[src/rtl/burst_ram_loader_pkg.sv]
// burst_ram_loader_pkg
//   Shared definitions for the burst RAM loader: parameter defaults, the
//   external RAM read latency, the FSM state encoding and a helper that
//   sizes the lane index.
//   Optional feature macro used elsewhere: BURST_RAM_LOADER_CHECKSUM_EN.
package burst_ram_loader_pkg;

    localparam int DEF_EXT_AW   = 19;
    localparam int DEF_EXT_DW   = 8;
    localparam int DEF_INT_AW   = 10;
    localparam int DEF_LANES    = 8;

    // Cycles between driving an external address and its data appearing.
    localparam int READ_LATENCY = 1;

    typedef enum logic [2:0] {
        IDLE    = 3'd0,
        PRIME   = 3'd1,
        READ    = 3'd2,
        WRITE   = 3'd3,
        REISSUE = 3'd4,
        DONE    = 3'd5
    } state_t;

    // Width of a lane index; at least one bit.
    function automatic int lane_idx_w(input int lanes);
        return (lanes > 1) ? $clog2(lanes) : 1;
    endfunction

endpackage

[src/rtl/burst_ram_loader_if.sv]
// burst_ram_loader_if
//   Bundles the loader's control handshake, external RAM read port and
//   internal RAM write port.
//   slave  : the loader (takes control + read data, drives RAM strobes)
//   master : the environment (issues requests, returns read data)
//   With BURST_RAM_LOADER_CHECKSUM_EN defined, adds checksum[15:0].
interface burst_ram_loader_if
    import burst_ram_loader_pkg::*;
#(
    parameter int EXT_AW = DEF_EXT_AW,
    parameter int EXT_DW = DEF_EXT_DW,
    parameter int INT_AW = DEF_INT_AW,
    parameter int LANES  = DEF_LANES
);
    localparam int INT_DW = LANES * EXT_DW;

    // control
    logic              start;
    logic              abort;
    logic [EXT_AW-1:0] startAddr;
    logic [INT_AW-1:0] intBase;
    logic [INT_AW:0]   wordCount;
    logic              byteOrder;
    logic              busy;
    logic              done;
    // external RAM (read only)
    logic [EXT_DW-1:0] externalRamReadData;
    logic [EXT_AW-1:0] externalRamAddress;
    logic              externalRamCEB;
    logic              externalRamOEB;
    logic              externalRamWEB;
    // internal RAM (write only)
    logic [INT_AW-1:0] internalRamAddress;
    logic [INT_DW-1:0] internalRamWdata;
    logic              internalRamCEB;
    logic              internalRamWEB;
`ifdef BURST_RAM_LOADER_CHECKSUM_EN
    logic [15:0]       checksum;
`endif

    modport slave (
        input  start, abort, startAddr, intBase, wordCount, byteOrder,
               externalRamReadData,
        output externalRamAddress, externalRamCEB, externalRamOEB,
               externalRamWEB, internalRamAddress, internalRamWdata,
               internalRamCEB, internalRamWEB, busy, done
`ifdef BURST_RAM_LOADER_CHECKSUM_EN
        , output checksum
`endif
    );

    modport master (
        output start, abort, startAddr, intBase, wordCount, byteOrder,
               externalRamReadData,
        input  externalRamAddress, externalRamCEB, externalRamOEB,
               externalRamWEB, internalRamAddress, internalRamWdata,
               internalRamCEB, internalRamWEB, busy, done
`ifdef BURST_RAM_LOADER_CHECKSUM_EN
        , input checksum
`endif
    );

endinterface

[src/rtl/lane_assembler.sv]
// lane_assembler
//   Packs narrow external-RAM lanes into one internal-RAM word register.
//   clk, resetB  : clock, async active-low reset (word cleared to 0)
//   i_capture    : store i_data into the slot selected by i_lane
//   i_lane       : lane index within the word (0 = first lane read)
//   i_byteOrder  : 0 = lane 0 lands in the MSB slot, 1 = in the LSB slot
//   i_data       : lane data from the external RAM
//   o_word       : assembled word (registered)
module lane_assembler
    import burst_ram_loader_pkg::*;
#(
    parameter int EXT_DW = DEF_EXT_DW,
    parameter int LANES  = DEF_LANES,
    parameter int LANE_W = lane_idx_w(LANES)
)(
    input  logic                      clk,
    input  logic                      resetB,
    input  logic                      i_capture,
    input  logic [LANE_W-1:0]         i_lane,
    input  logic                      i_byteOrder,
    input  logic [EXT_DW-1:0]         i_data,
    output logic [LANES*EXT_DW-1:0]   o_word
);
    logic [LANES*EXT_DW-1:0] r_word;
    logic [LANE_W-1:0]       w_slot;

    // Slot counted from the LSB; MSB-first order mirrors the lane index.
    always_comb begin
        w_slot = i_byteOrder ? i_lane : (LANE_W'(LANES - 1) - i_lane);
    end

    always_ff @(posedge clk or negedge resetB) begin
        if (!resetB) begin
            r_word <= '0;
        end else if (i_capture) begin
            for (int unsigned l = 0; l < LANES; l++) begin
                if (w_slot == LANE_W'(l)) begin
                    r_word[l*EXT_DW +: EXT_DW] <= i_data;
                end
            end
        end
    end

    assign o_word = r_word;

endmodule

[src/rtl/burst_ram_loader.sv]
// burst_ram_loader
//   Copies wordCount words from a narrow external RAM (one lane per read)
//   into a wide internal RAM, LANES lanes per internal word.
//   clk     : clock
//   resetB  : asynchronous active-low reset
//   bus     : burst_ram_loader_if.slave -- start/abort/startAddr/intBase/
//             wordCount/byteOrder in, busy/done out, external RAM read port,
//             internal RAM write port (all outputs registered).
//   Optional: BURST_RAM_LOADER_CHECKSUM_EN adds bus.checksum, the 16-bit
//   sum of every lane captured since the last accepted start.
//   Per word: PRIME/REISSUE (1) + READ (LANES) + WRITE (1) cycles.
module burst_ram_loader
    import burst_ram_loader_pkg::*;
#(
    parameter int EXT_AW = DEF_EXT_AW,
    parameter int EXT_DW = DEF_EXT_DW,
    parameter int INT_AW = DEF_INT_AW,
    parameter int LANES  = DEF_LANES
)(
    input  logic               clk,
    input  logic               resetB,
    burst_ram_loader_if.slave  bus
);
    localparam int INT_DW = LANES * EXT_DW;
    localparam int LANE_W = lane_idx_w(LANES);
    localparam logic [LANE_W-1:0] LANE_LAST = LANE_W'(LANES - 1);
    // Last lane slot during which an address is still needed: the final
    // lane's data was addressed READ_LATENCY cycles earlier.
    localparam logic [LANE_W-1:0] LANE_LAST_ISSUE = LANE_W'(LANES - 1 - READ_LATENCY);
    localparam logic [INT_AW:0]   ONE_WORD = (INT_AW+1)'(1);

    state_t              r_state;
    state_t              w_stateNext;
    logic [LANE_W-1:0]   r_lane;
    logic [LANE_W-1:0]   w_laneNext;
    logic [INT_AW:0]     r_wordsLeft;
    logic [INT_AW-1:0]   r_intAddr;
    logic [EXT_AW-1:0]   r_extAddr;
    logic                r_order;
    logic                r_extCeB;
    logic                r_intCeB;
    logic                r_busy;
    logic                r_done;
    logic                w_accept;
    logic                w_capture;
    logic                w_advanceWord;
    logic                w_extReadNext;
    logic                w_intWriteNext;
    logic                w_doneNext;
    logic [INT_DW-1:0]   w_word;

    always_ff @(posedge clk or negedge resetB) begin
        if (!resetB) begin
            r_state <= IDLE;
        end else begin
            r_state <= w_stateNext;
        end
    end

    always_comb begin
        w_stateNext   = r_state;
        w_laneNext    = r_lane;
        w_accept      = 1'b0;
        w_capture     = 1'b0;
        w_advanceWord = 1'b0;
        unique case (r_state)
            IDLE: begin
                if (bus.start) begin
                    w_accept    = 1'b1;
                    w_stateNext = (bus.wordCount == '0) ? DONE : PRIME;
                end
            end
            PRIME, REISSUE: begin
                w_stateNext = READ;
                w_laneNext  = '0;
            end
            READ: begin
                w_capture = 1'b1;
                if (r_lane == LANE_LAST) begin
                    w_stateNext = WRITE;
                end else begin
                    w_laneNext = r_lane + LANE_W'(1);
                end
            end
            WRITE: begin
                if (r_wordsLeft == ONE_WORD) begin
                    w_stateNext = DONE;
                end else begin
                    w_stateNext   = REISSUE;
                    w_advanceWord = 1'b1;
                end
            end
            DONE: begin
                w_stateNext = IDLE;
            end
            default: begin
                w_stateNext = IDLE;
            end
        endcase

        // Abort wins over everything outside IDLE: drop the partial word
        // and any write or done that would follow this edge.
        if (bus.abort && (r_state != IDLE)) begin
            w_stateNext   = IDLE;
            w_capture     = 1'b0;
            w_advanceWord = 1'b0;
        end

        // Strobes are registered, so they are derived from the next state.
        w_extReadNext  = (w_stateNext == PRIME) || (w_stateNext == REISSUE) ||
                         ((w_stateNext == READ) && (w_laneNext <= LANE_LAST_ISSUE));
        w_intWriteNext = (w_stateNext == WRITE);
        w_doneNext     = (r_state == DONE) && !bus.abort;
    end

    always_ff @(posedge clk or negedge resetB) begin
        if (!resetB) begin
            r_lane      <= '0;
            r_wordsLeft <= '0;
            r_intAddr   <= '0;
            r_extAddr   <= '0;
            r_order     <= 1'b0;
            r_extCeB    <= 1'b1;
            r_intCeB    <= 1'b1;
            r_busy      <= 1'b0;
            r_done      <= 1'b0;
        end else begin
            r_lane <= w_laneNext;
            if (w_accept) begin
                r_extAddr   <= bus.startAddr;
                r_intAddr   <= bus.intBase;
                r_wordsLeft <= bus.wordCount;
                r_order     <= bus.byteOrder;
            end else begin
                // Step past each address once it has actually been issued.
                if (!r_extCeB) begin
                    r_extAddr <= r_extAddr + EXT_AW'(1);
                end
                if (w_advanceWord) begin
                    r_intAddr   <= r_intAddr + INT_AW'(1);
                    r_wordsLeft <= r_wordsLeft - ONE_WORD;
                end
            end
            r_extCeB <= !w_extReadNext;
            r_intCeB <= !w_intWriteNext;
            r_busy   <= (w_stateNext != IDLE);
            r_done   <= w_doneNext;
        end
    end

    lane_assembler #(
        .EXT_DW (EXT_DW),
        .LANES  (LANES),
        .LANE_W (LANE_W)
    ) u_lane_assembler (
        .clk         (clk),
        .resetB      (resetB),
        .i_capture   (w_capture),
        .i_lane      (r_lane),
        .i_byteOrder (r_order),
        .i_data      (bus.externalRamReadData),
        .o_word      (w_word)
    );

`ifdef BURST_RAM_LOADER_CHECKSUM_EN
    logic [15:0] r_checksum;

    always_ff @(posedge clk or negedge resetB) begin
        if (!resetB) begin
            r_checksum <= '0;
        end else if (w_accept) begin
            r_checksum <= '0;
        end else if (w_capture) begin
            r_checksum <= r_checksum + 16'(bus.externalRamReadData);
        end
    end

    assign bus.checksum = r_checksum;
`endif

    assign bus.externalRamAddress = r_extAddr;
    assign bus.externalRamCEB     = r_extCeB;
    assign bus.externalRamOEB     = r_extCeB;
    assign bus.externalRamWEB     = 1'b1;
    assign bus.internalRamAddress = r_intAddr;
    assign bus.internalRamWdata   = w_word;
    assign bus.internalRamCEB     = r_intCeB;
    assign bus.internalRamWEB     = r_intCeB;
    assign bus.busy               = r_busy;
    assign bus.done               = r_done;

endmodule
[src/flat_wrapper.sv]
// flat-port wrapper written by rule: the top's interface ports become plain ports
module burst_ram_loader_flat import burst_ram_loader_pkg::*;
#(
    parameter int EXT_AW = DEF_EXT_AW,
    parameter int EXT_DW = DEF_EXT_DW,
    parameter int INT_AW = DEF_INT_AW,
    parameter int LANES  = DEF_LANES
)
  (clk, resetB, bus_start, bus_abort, bus_startAddr, bus_intBase, bus_wordCount, bus_byteOrder, bus_externalRamReadData, bus_externalRamAddress, bus_externalRamCEB, bus_externalRamOEB, bus_externalRamWEB, bus_internalRamAddress, bus_internalRamWdata, bus_internalRamCEB, bus_internalRamWEB, bus_busy, bus_done);
  burst_ram_loader_if #(.EXT_AW(EXT_AW), .EXT_DW(EXT_DW), .INT_AW(INT_AW), .LANES(LANES)) bus_i ();
  input  logic clk;
  input  logic resetB;
  input wire logic [$bits(bus_i.start)-1:0] bus_start;
  input wire logic [$bits(bus_i.abort)-1:0] bus_abort;
  input wire logic [$bits(bus_i.startAddr)-1:0] bus_startAddr;
  input wire logic [$bits(bus_i.intBase)-1:0] bus_intBase;
  input wire logic [$bits(bus_i.wordCount)-1:0] bus_wordCount;
  input wire logic [$bits(bus_i.byteOrder)-1:0] bus_byteOrder;
  input wire logic [$bits(bus_i.externalRamReadData)-1:0] bus_externalRamReadData;
  output wire logic [$bits(bus_i.externalRamAddress)-1:0] bus_externalRamAddress;
  output wire logic [$bits(bus_i.externalRamCEB)-1:0] bus_externalRamCEB;
  output wire logic [$bits(bus_i.externalRamOEB)-1:0] bus_externalRamOEB;
  output wire logic [$bits(bus_i.externalRamWEB)-1:0] bus_externalRamWEB;
  output wire logic [$bits(bus_i.internalRamAddress)-1:0] bus_internalRamAddress;
  output wire logic [$bits(bus_i.internalRamWdata)-1:0] bus_internalRamWdata;
  output wire logic [$bits(bus_i.internalRamCEB)-1:0] bus_internalRamCEB;
  output wire logic [$bits(bus_i.internalRamWEB)-1:0] bus_internalRamWEB;
  output wire logic [$bits(bus_i.busy)-1:0] bus_busy;
  output wire logic [$bits(bus_i.done)-1:0] bus_done;
  assign bus_i.start = bus_start;
  assign bus_i.abort = bus_abort;
  assign bus_i.startAddr = bus_startAddr;
  assign bus_i.intBase = bus_intBase;
  assign bus_i.wordCount = bus_wordCount;
  assign bus_i.byteOrder = bus_byteOrder;
  assign bus_i.externalRamReadData = bus_externalRamReadData;
  assign bus_externalRamAddress = bus_i.externalRamAddress;
  assign bus_externalRamCEB = bus_i.externalRamCEB;
  assign bus_externalRamOEB = bus_i.externalRamOEB;
  assign bus_externalRamWEB = bus_i.externalRamWEB;
  assign bus_internalRamAddress = bus_i.internalRamAddress;
  assign bus_internalRamWdata = bus_i.internalRamWdata;
  assign bus_internalRamCEB = bus_i.internalRamCEB;
  assign bus_internalRamWEB = bus_i.internalRamWEB;
  assign bus_busy = bus_i.busy;
  assign bus_done = bus_i.done;
  burst_ram_loader #(.EXT_AW(EXT_AW), .EXT_DW(EXT_DW), .INT_AW(INT_AW), .LANES(LANES)) u_core (.clk(clk), .resetB(resetB), .bus(bus_i));
endmodule
[config.mk]
export PLATFORM = ihp-sg13g2
export DESIGN_NAME = burst_ram_loader_flat
export DESIGN_NICKNAME = d
export VERILOG_FILES = /design/src/rtl/burst_ram_loader_pkg.sv /design/src/rtl/burst_ram_loader_if.sv /design/src/rtl/lane_assembler.sv /design/src/rtl/burst_ram_loader.sv /design/src/flat_wrapper.sv
export SDC_FILE = /design/constraint.sdc
export NUM_CORES = 1
export LEC_CHECK = 0
export BUFFER_PORTS_ARGS = -buffer_cell sg13g2_buf_2
export CORE_MARGIN = 24
export CORE_UTILIZATION = 45
export DETAILED_ROUTE_END_ITERATION = 8
export HOLD_SLACK_MARGIN = 0.05
export PLACE_DENSITY = 0.7
export SYNTH_ARGS = -nofsm -noshare
export SYNTH_HDL_FRONTEND = slang
export SYNTH_SLANG_ARGS = --single-unit
[constraint.sdc]
create_clock -name clk -period 2 [get_ports clk]
set_input_delay 0.4 -clock clk [delete_from_list [all_inputs] [get_ports clk]]
set_output_delay 0.4 -clock clk [all_outputs]
set_load 0.01 [all_outputs]
======== Word-level counts from Yosys, hierarchy flattened ========
Cells that the tools add are included.
word-level totals
  register bits after elaboration ......... 115
  bits in latches ......................... 0
  bits in writable memories ............... 0
  ROM bits ................................ 0
  input bits .............................. 53
  output and inout port bits .............. 100
  word-level logic and storage cells ...... 88
  memories kept ........................... 0
cells by class
  add/subtract/negate cells ............... 5
  multipliers ............................. 0
  divide/modulo/power cells ............... 0
  order comparisons ....................... 1
  equal/unequal tests ..................... 19
  shift-type cells ........................ 0
  multiplexer cells ....................... 22
  bitwise logic cells ..................... 0
  reductions and logical operators ........ 23
operator list
  kind                   number
  $mux 19                2
  $eq 3x3->1 const B     8
  $mux 11                2
  $mux 10                2
  $add 19x1->19 const B  1
  $eq 3x2->1 const B     6
  $mux 3                 6
  $reduce_and 2->1       8
  $pmux 3 s4             1
  $eq 11x1->1 const B    1
  $logic_not 11->1       1
  $sub 11x1->11 const B  1
  $add 10x1->10 const B  1
  $eq 3x1->1 const B     3
  $mux 1                 8
  $logic_not 3->1        2
  $pmux 3 s2             1
  $reduce_bool 3->1      2
  $add 3x1->3 const B    1
  $le 3x3->1 const B     1
  $logic_and 1x1->1      3
  $logic_not 1->1        3
  $sub 3x3->3 const A    1
  $logic_or 1x1->1       2
  3 further kinds        3

======== Longest topological paths before layout ========
Gate-level depths: netlist of run 1.
  depth in word-level cells ............... 9
  depth in mapped cells ................... 8
  depth with buffers taken out ............ 6

======== Modules after synthesis ========
Synthesis of run 1 repeated with hierarchy kept, for this count alone.
unflattened totals
  cell total of the unflattened synthesis .. 474
  area total of the unflattened synthesis .. 9844.5 sq um
by module, submodules not included
  module            instances  cells each  area an instance (sq um)  seq. area each (sq um)
  burst_ram_loader  1          314         5092.9                    2498.4
  lane_assembler    1          160         4751.6                    3135.3

======== Least setup slack after synthesis of run 1 ========
No wires, ideal clock.
  path type ............................... in2reg
  start point ............................. input bus_abort
  end point ............................... register u_core.r_wordsLeft[4]
  setup time .............................. 0.128 ns
  arrival time ............................ 1.099 ns
  data required time ...................... 1.872 ns
  path slack .............................. 0.773 ns
  stages on the path ...................... 7
  path buffers ............................ 1
  cell sequence ........................... nand2b_1 or2_1 nor2_2 buf_8 nand3b_1 xor2_1 o21ai_1
on the way
  word-level cells in the longest chain between the ends .. 3
RTL lines
  element                             line                     text
  start: declaration                  flat_wrapper.sv:14       input wire logic [$bits(bus_i.abort)-1:0] bus_abort;
  $logic_and 1x1->1                   burst_ram_loader.sv:103  if (bus.abort && (r_state != IDLE)) begin
  $mux 1                              burst_ram_loader.sv:103
  $reduce_bool 2->1 (no source line)  --
  end signal: assignment              burst_ram_loader.sv:132  r_wordsLeft <= bus.wordCount;
  end signal: assignment              burst_ram_loader.sv:141  r_wordsLeft <= r_wordsLeft - ONE_WORD;
  end: declaration                    burst_ram_loader.sv:36   logic [INT_AW:0] r_wordsLeft;
Every way passes these cells.
A chain may end at the register's enable or synchronous reset.

======== Final worst setup path of run 1 ========
  start point ............................. register u_core.r_extCeB, in the netlist u_core.bus.externalRamCEB
  end point ............................... register u_core.r_extAddr[18], in the netlist u_core.bus.externalRamAddress[18]
on the way
  word-level cells in the longest chain between the ends .. 1
RTL lines
  element                      line                     text
  start: declaration           burst_ram_loader.sv:40   logic r_extCeB;
  start signal: assignment     burst_ram_loader.sv:144  r_extCeB <= !w_extReadNext;
  $ne 2x2->1 (no source line)  --
  end signal: assignment       burst_ram_loader.sv:130  r_extAddr <= bus.startAddr;
  end signal: assignment       burst_ram_loader.sv:137  r_extAddr <= r_extAddr + EXT_AW'(1);
  end: declaration             burst_ram_loader.sv:38   logic [EXT_AW-1:0] r_extAddr;
Every way passes these cells.

==> results_dict.tcl, run 1 <==
set metrics [dict create \
    dp_hpwl_mm 16.8 \
    synth-xor-area-share 0.0357 \
    antenna_found_initial 0 \
    timing_hold_violations_final 0 \
    p_leak_nw 635 \
    worstHoldStart "bus_intBase[7]" \
    track_usage 0.0754 \
    top_layer_used "Metal5" \
    wl_metal2_mm 10.8 \
    crit_start "u_core.bus.externalRamCEB" \
    period_share 0.751 \
    end_kind "flop" \
    crit_type "flop to flop" \
    ios 153 \
    drtIter0Drc 163 \
    max_slew_margin 0.846 \
    coreArea_um2 21100 \
    critPathBufInv 0 \
    sw_frac_of_total 0.235 \
    rows 38 \
    seq_area_frac_synth 0.578 \
    tap_cells 0 \
    p_per_area_nw_per_um2 822 \
    path_max_fanout 5 \
    cpPeakStageDelay_ns 0.31 \
    violations "max-fanout violations" \
    wl_metal4_um 357 \
    muxShareOfSynthArea 0.128 \
    clock_sinks 115 \
    wl_metal3_mm 10.5 \
    cp_slowest_cell "nand4_1" \
    synthCells 487 \
    gp_congestion 0.608 \
    multi_input_area_um2 3610 \
    status "complete, but fails checks" \
    io_buffers 151 \
    h-tree-depth 5 \
    maxCapViolations 0 \
    synth_comb_area_leader "simple AND/OR/NAND/NOR gates" \
    r2r_setup_slack_ns 0.50 \
    ir_drop_mv 21.8 \
    r2r_cells 6 \
    skew_ns 0.00634 \
    final_max_slew_viol_count 0 \
    die-width_um 195 \
    synth_area_um2 9750 \
    die_h_um 195 \
    p_int_mw 7.93 \
    syn_to_final_growth_pct 29.3 \
    cts_buffers 49 \
    antenna_left 0 \
    max_clock_freq_mhz 666 \
    finalNonFillerCells 703 \
    clock_power_share 0.319 \
    drc 0 \
    ctsHoldBuffers 0 \
    cts_root_buf "buf_8" \
    whs_endpoint "u_core.bus.internalRamAddress[7]" \
    cts_buffer_depth 3 \
    crit_required_ns 2.23 \
    dieArea_um2 38100 \
    synth_compound_area_frac 0.0616 \
    synth-seq-cells 115 \
    fill_cells 1048 \
    synthSimpleGateAreaFrac 0.145 \
    cts.clk_slew.worst_paths_ns 0.02 \
    hold_depth 3 \
    tns_ns 0 \
    routed_wl_mm 21.8 \
    p_seq_frac 0.483 \
    wire_per_inst_um 31.0 \
    rr_startpoint "u_core.bus.externalRamCEB" \
    cts_setup_buffers 0 \
    hold_class "input port to flop" \
    grt-ovfl-total 0 \
    num_antenna_cells 0 \
    clk_latency_ns 0.36 \
    syn-num-nets 540 \
    syn_area_per_cell_um2 20.0 \
    crit_path_start_kind "flop" \
    drive_above_1_share 0.297 \
    viasPerCell 5.97 \
    grt_max_degree 17 \
    switching_power_mw 2.44 \
    drv_fanout 1 \
    placed_cells 641 \
    cts_tree "done" \
    first_global_vias 4494 \
    arrival_ns 1.73 \
    combPwrFrac 0.198 \
    cts_resized 0 \
    yosys_warnings 1 \
    crit_chain "nand4_1, nor3_2, and3_1, nand3_1, xor2_1, o21ai_1" \
    start_util 0.462 \
    grt_setup_unrepaired "no" \
    min_period_ns 1.50 \
    via_count 4198 \
    setup_violations 0 \
    worst_pin_slew_ns 0.387 \
    critPathTopFamily "simple AND/OR/NAND/NOR gates" \
    grt_first_pass_wirelength_mm 33.0 \
    ys_types 33 \
    nets 745 \
    seqCellArea_um2 5630 \
    dr.pass1.iters 4 \
    r2r-end "u_core.bus.externalRamAddress[18]" \
]
## through the flow
stage | power (mW) | hold WS, ns | area [µm²] | setup slack (ns) | utilization
2_1_floorplan | 6.05 | 0.274 | 9750 | 0.773 | -
4_1_cts | 10.5 | 0.185 | 12600 | 0.462 | 0.598
3_5_place_dp | 7.11 | 0.293 | 11000 | 0.400 | 0.523
3_3_place_gp | 7.03 | 0.293 | 11000 | 0.438 | 0.523
6_report | 10.4 | 0.203 | 12600 | 0.498 | 0.598
5_1_grt | 10.8 | 0.182 | 12600 | 0.316 | 0.598
## layout by cell type, fill, tap and decap left out, types with 4 or more instances in the layout
master | Yosys | final
and2_1 | 7 | 7
nor4_1 | 7 | 7
nand4_1 | 5 | 5
buf_2 | 10 | 153
nand2_1 | 50 | 50
nand2b_1 | 9 | 9
xnor2_1 | 13 | 13
and4_1 | 5 | 5
buf_16 | 0 | 16
dfrbpq_1 | 115 | 115
nor2_1 | 26 | 26
buf_8 | 2 | 33
a21oi_1 | 7 | 7
nor3_1 | 7 | 7
and3_1 | 6 | 6
inv_1 | 18 | 31
a22oi_1 | 9 | 9
a221oi_1 | 4 | 4
nor2b_1 | 5 | 5
buf_1 | 20 | 41
xor2_1 | 11 | 11
o21ai_1 | 42 | 42
nand3_1 | 19 | 19
mux2_1 | 69 | 69
## routing by layer
layer | vias up | GRT usage
Metal2 | 1939 | 0.175
Metal5 | - | 0
Metal3 | 71 | 0.131
Metal1 | 2186 | -
Metal4 | 2 | 0
## registers in the layout (all words and copies together) (netlist names)
signal and count:
u_core.u_lane_assembler.o_word 64, u_core.bus.externalRamAddress 19, u_core.r_wordsLeft 11, u_core.bus.internalRamAddress 10, u_core.r_lane 3, u_core.r_state 3, u_core.bus.busy 1, u_core.bus.done 1
u_core.bus.externalRamCEB 1, u_core.bus.internalRamCEB 1, u_core.r_order 1
## worst reg2reg max path, stage delays in order (launching register included)
cell	delay, ns
dfrbpq_1	0.25
nand4_1	0.31
nor3_2	0.25
and3_1	0.21
nand3_1	0.13
xor2_1	0.13
o21ai_1	0.09
## cells in the mapped netlist
master,count,area share
dfrbpq_1,115,0.58
mux2_1,69,0.13
nand2_1,50,0.037
o21ai_1,42,0.039
nor2_1,26,0.019
buf_1,20,0.015
nand3_1,19,0.018
inv_1,18,0.010
xnor2_1,13,0.019
xor2_1,11,0.016
buf_2,10,0.0093
a22oi_1,9,0.010
nand2b_1,9,0.0084
buf_4,8,0.012
a21oi_1,7,0.0065
and2_1,7,0.0065
nor3_1,7,0.0065
nor4_1,7,0.0078
and3_1,6,0.0078
and4_1,5,0.0074
nand4_1,5,0.0056
nor2b_1,5,0.0047
a221oi_1,4,0.0060
nand3b_1,3,0.0039
buf_8,2,0.0048
nor3_2,2,0.0033
or2_1,2,0.0019
and4_2,1,0.0017
nand2_2,1,0.0011
nand2b_2,1,0.0015
nor2_2,1,0.0011
nor2b_2,1,0.0013
tiehi,1,0.00074
## kinds of logic after synthesis
kind of cell,count (synthesis)
XOR/XNOR,24
buffers and inverters,58
flip-flops,115
other,1
multiplexers,69
AO/OA/AOI/OAI,62
AND/OR/NAND/NOR,158
## power groups by stage
stage / Combinational [mW] / Clock, mW / Sequential, mW
floorplan: 1.02 / 0 / 5.03
global placement: 2.04 / 0 / 4.99
detailed placement: 2.08 / 0 / 5.03
CTS: 2.10 / 3.34 / 5.02
global route: 2.26 / 3.48 / 5.10
finish: 2.05 / 3.31 / 5.01
## area by class of cell
| class | instances | area share |
|---|---|---|
| clock buffers | 49 | 0.119 |
| clock inverters | 13 | 0.00561 |
| inverters | 18 | 0.00777 |
| multi-input cells | 313 | 0.286 |
| flip-flops and latches | 115 | 0.447 |
| tie cells | 1 | 0.000575 |
| repair buffers | 194 | 0.134 |
## worst max-delay path by stage
stage,end,cells past startpoint
floorplan,u_core.r_wordsLeft[4],7
global placement,u_core.r_wordsLeft[4],8
detailed placement,u_core.r_wordsLeft[4],8
CTS,u_core.bus.externalRamAddress[18],6
global route,u_core.bus.externalRamAddress[18],6
finish,u_core.bus.externalRamAddress[18],6
Note: power is estimated with default switching activity, not from simulation.
==> run 2: changes to the inputs <==
Clock period 2 ns to 1.4 ns, I/O delays scaled along.
==> results_dict.tcl, run 2 (same netlist as run 1, synthesis figures left out) <==
set metrics [dict create \
    antenna_left 0 \
    p_int_mw 11.4 \
    tns_ns 0 \
    cts.clk_slew.worst_paths_ns 0.02 \
    wire_per_inst_um 30.2 \
    combPwrFrac 0.203 \
    tap_cells 0 \
    setup_slack_ns 0.108 \
    violations "max-fanout violations" \
    cts_buffers 49 \
    drv_fanout 1 \
    dr.pass1.iters 4 \
    largest_reg_flops 64 \
    switching_power_mw 3.49 \
    io_buffers 151 \
    crit_start "u_core.bus.externalRamAddress[0]" \
    start_util 0.462 \
    ctsHoldBuffers 0 \
    hold_class "input port to flop" \
    clk_latency_ns 0.36 \
    p_leak_nw 626 \
    die-width_um 195 \
    clock_sinks 115 \
    crit_type "flop to flop" \
    p_per_area_nw_per_um2 1160 \
    ios 153 \
    arrival_ns 1.53 \
    dieArea_um2 38100 \
    rows 38 \
    period_share 0.923 \
    final_cell_mix "buf_2 (164), dfrbpq_1 (115), mux2_1 (69)" \
    track_usage 0.0761 \
    grt_setup_unrepaired "no" \
    via_count 4231 \
    end_kind "flop" \
    crit_end "u_core.bus.externalRamAddress[18]" \
    drc 0 \
    coreArea_um2 21100 \
    p_seq_frac 0.480 \
    max_clock_freq_mhz 774 \
    drtIter0Drc 186 \
    timing_hold_violations_final 0 \
    grt-ovfl-total 0 \
    viasPerCell 5.86 \
    max_slew_margin 0.902 \
    crit_path_start_kind "flop" \
    nets 764 \
    syn_to_final_growth_pct 31.5 \
    ir_drop_mv 17.2 \
    gp_congestion 0.603 \
    crit_required_ns 1.63 \
    clock_power_share 0.317 \
    r2r_setup_slack_ns 0.11 \
    first_global_vias 4502 \
    layout_commonest_cell "buf_2" \
    maxCapViolations 0 \
    cts_tree "done" \
    min_period_ns 1.29 \
    rr_startpoint "u_core.bus.externalRamAddress[0]" \
    drive_above_1_share 0.312 \
    sw_frac_of_total 0.235 \
    cts_buffer_depth 3 \
    r2r_cells 7 \
    grt_first_pass_wirelength_mm 32.9 \
    status "complete, but fails checks" \
    worst_pin_slew_ns 0.246 \
    die_h_um 195 \
    dp_hpwl_mm 16.8 \
    antenna_found_initial 0 \
    h-tree-depth 5 \
    pre_cts_ws_ns 0.0498 \
    setup_violations 0 \
    routed_wl_mm 21.8 \
    r2r-end "u_core.bus.externalRamAddress[18]" \
    cts_root_buf "buf_8" \
    num_antenna_cells 0 \
    skew_ns 0.00774 \
    final_max_slew_viol_count 0 \
    grt_max_degree 17 \
    path_max_fanout 5 \
]
-- run 2: changes by cell type in the layout (fill, tap and decap cells not counted) --
cell / delta
nor2b_1: -1
nor2b_2: +1
nor4_2: +2
nor4_1: -2
buf_1: +7
buf_2: +11
nor3_1: -1
nor3_2: +1
buf_8: +1
-- run 2: through the flow --
step                      std cells  hold WS, ns  cell area, µm²   util  power, mW
after floorplan                 487        0.274            9750      -       8.64
after global placement          658        0.293           11200  0.531       10.1
after detailed placement        658        0.297           11200  0.531       10.2
after CTS                       720       0.0531           12800  0.605       15.0
after global routing            722       0.0501           12800  0.608       15.5
final                           722       0.0774           12800  0.608       14.9
-- run 2: critical path, cell delays in order, from the launching register on --
cell and delay [ns]:
dfrbpq_1 0.23, nand4_1 0.20, buf_1 0.12, nor3_2 0.11
and3_1 0.19, nand3_1 0.12, xor2_1 0.12, o21ai_1 0.08
-- run 2: worst min-delay path by stage --
| stage | start | to | slack (ns) | cells after the start |
|---|---|---|---|---|
| 2_1_floorplan | u_core.r_wordsLeft[5] | u_core.r_wordsLeft[5] | 0.27 | 2 |
| 3_5_place_dp | u_core.r_wordsLeft[5] | u_core.r_wordsLeft[5] | 0.30 | 2 |
| 6_report | bus_startAddr[16] | u_core.bus.externalRamAddress[16] | 0.08 | 3 |
| 3_3_place_gp | u_core.r_wordsLeft[5] | u_core.r_wordsLeft[5] | 0.29 | 2 |
| 4_1_cts | bus_startAddr[18] | u_core.bus.externalRamAddress[18] | 0.05 | 3 |
| 5_1_grt | bus_startAddr[18] | u_core.bus.externalRamAddress[18] | 0.05 | 3 |
-- run 2: routing by layer --
metal	share of wire	routed length, µm	vias up	GRT usage
Metal5	0	0	-	0
Metal4	0.012	259	0	0
Metal3	0.48	10500	61	0.130
Metal2	0.51	11000	1956	0.179
Metal1	-	-	2214	-
-- run 2: repair_timing --
item                       4_1_cts  5_1_grt
resized for setup                0        4
setup endpoints to repair        0        4
setup buffers                    0        2
-- run 2: layout make-up --
cell class	count	area (µm²)
Tie cell	1	7.26
Clock inverter	13	70.8
Inverter	18	98.0
Clock buffer	49	1500
Timing Repair Buffer	213	1860
Sequential cell	115	5630
Multi-Input combinational cell	313	3650
Fill cell	1031	8280
-- run 2: power groups by stage --
stage | clock, mW | sequential, mW | combinational, mW
2_1_floorplan | 0 | 7.18 | 1.46
3_3_place_gp | 0 | 7.12 | 2.97
3_5_place_dp | 0 | 7.17 | 3.02
4_1_cts | 4.77 | 7.15 | 3.05
5_1_grt | 4.94 | 7.28 | 3.33
6_report | 4.72 | 7.14 | 3.02
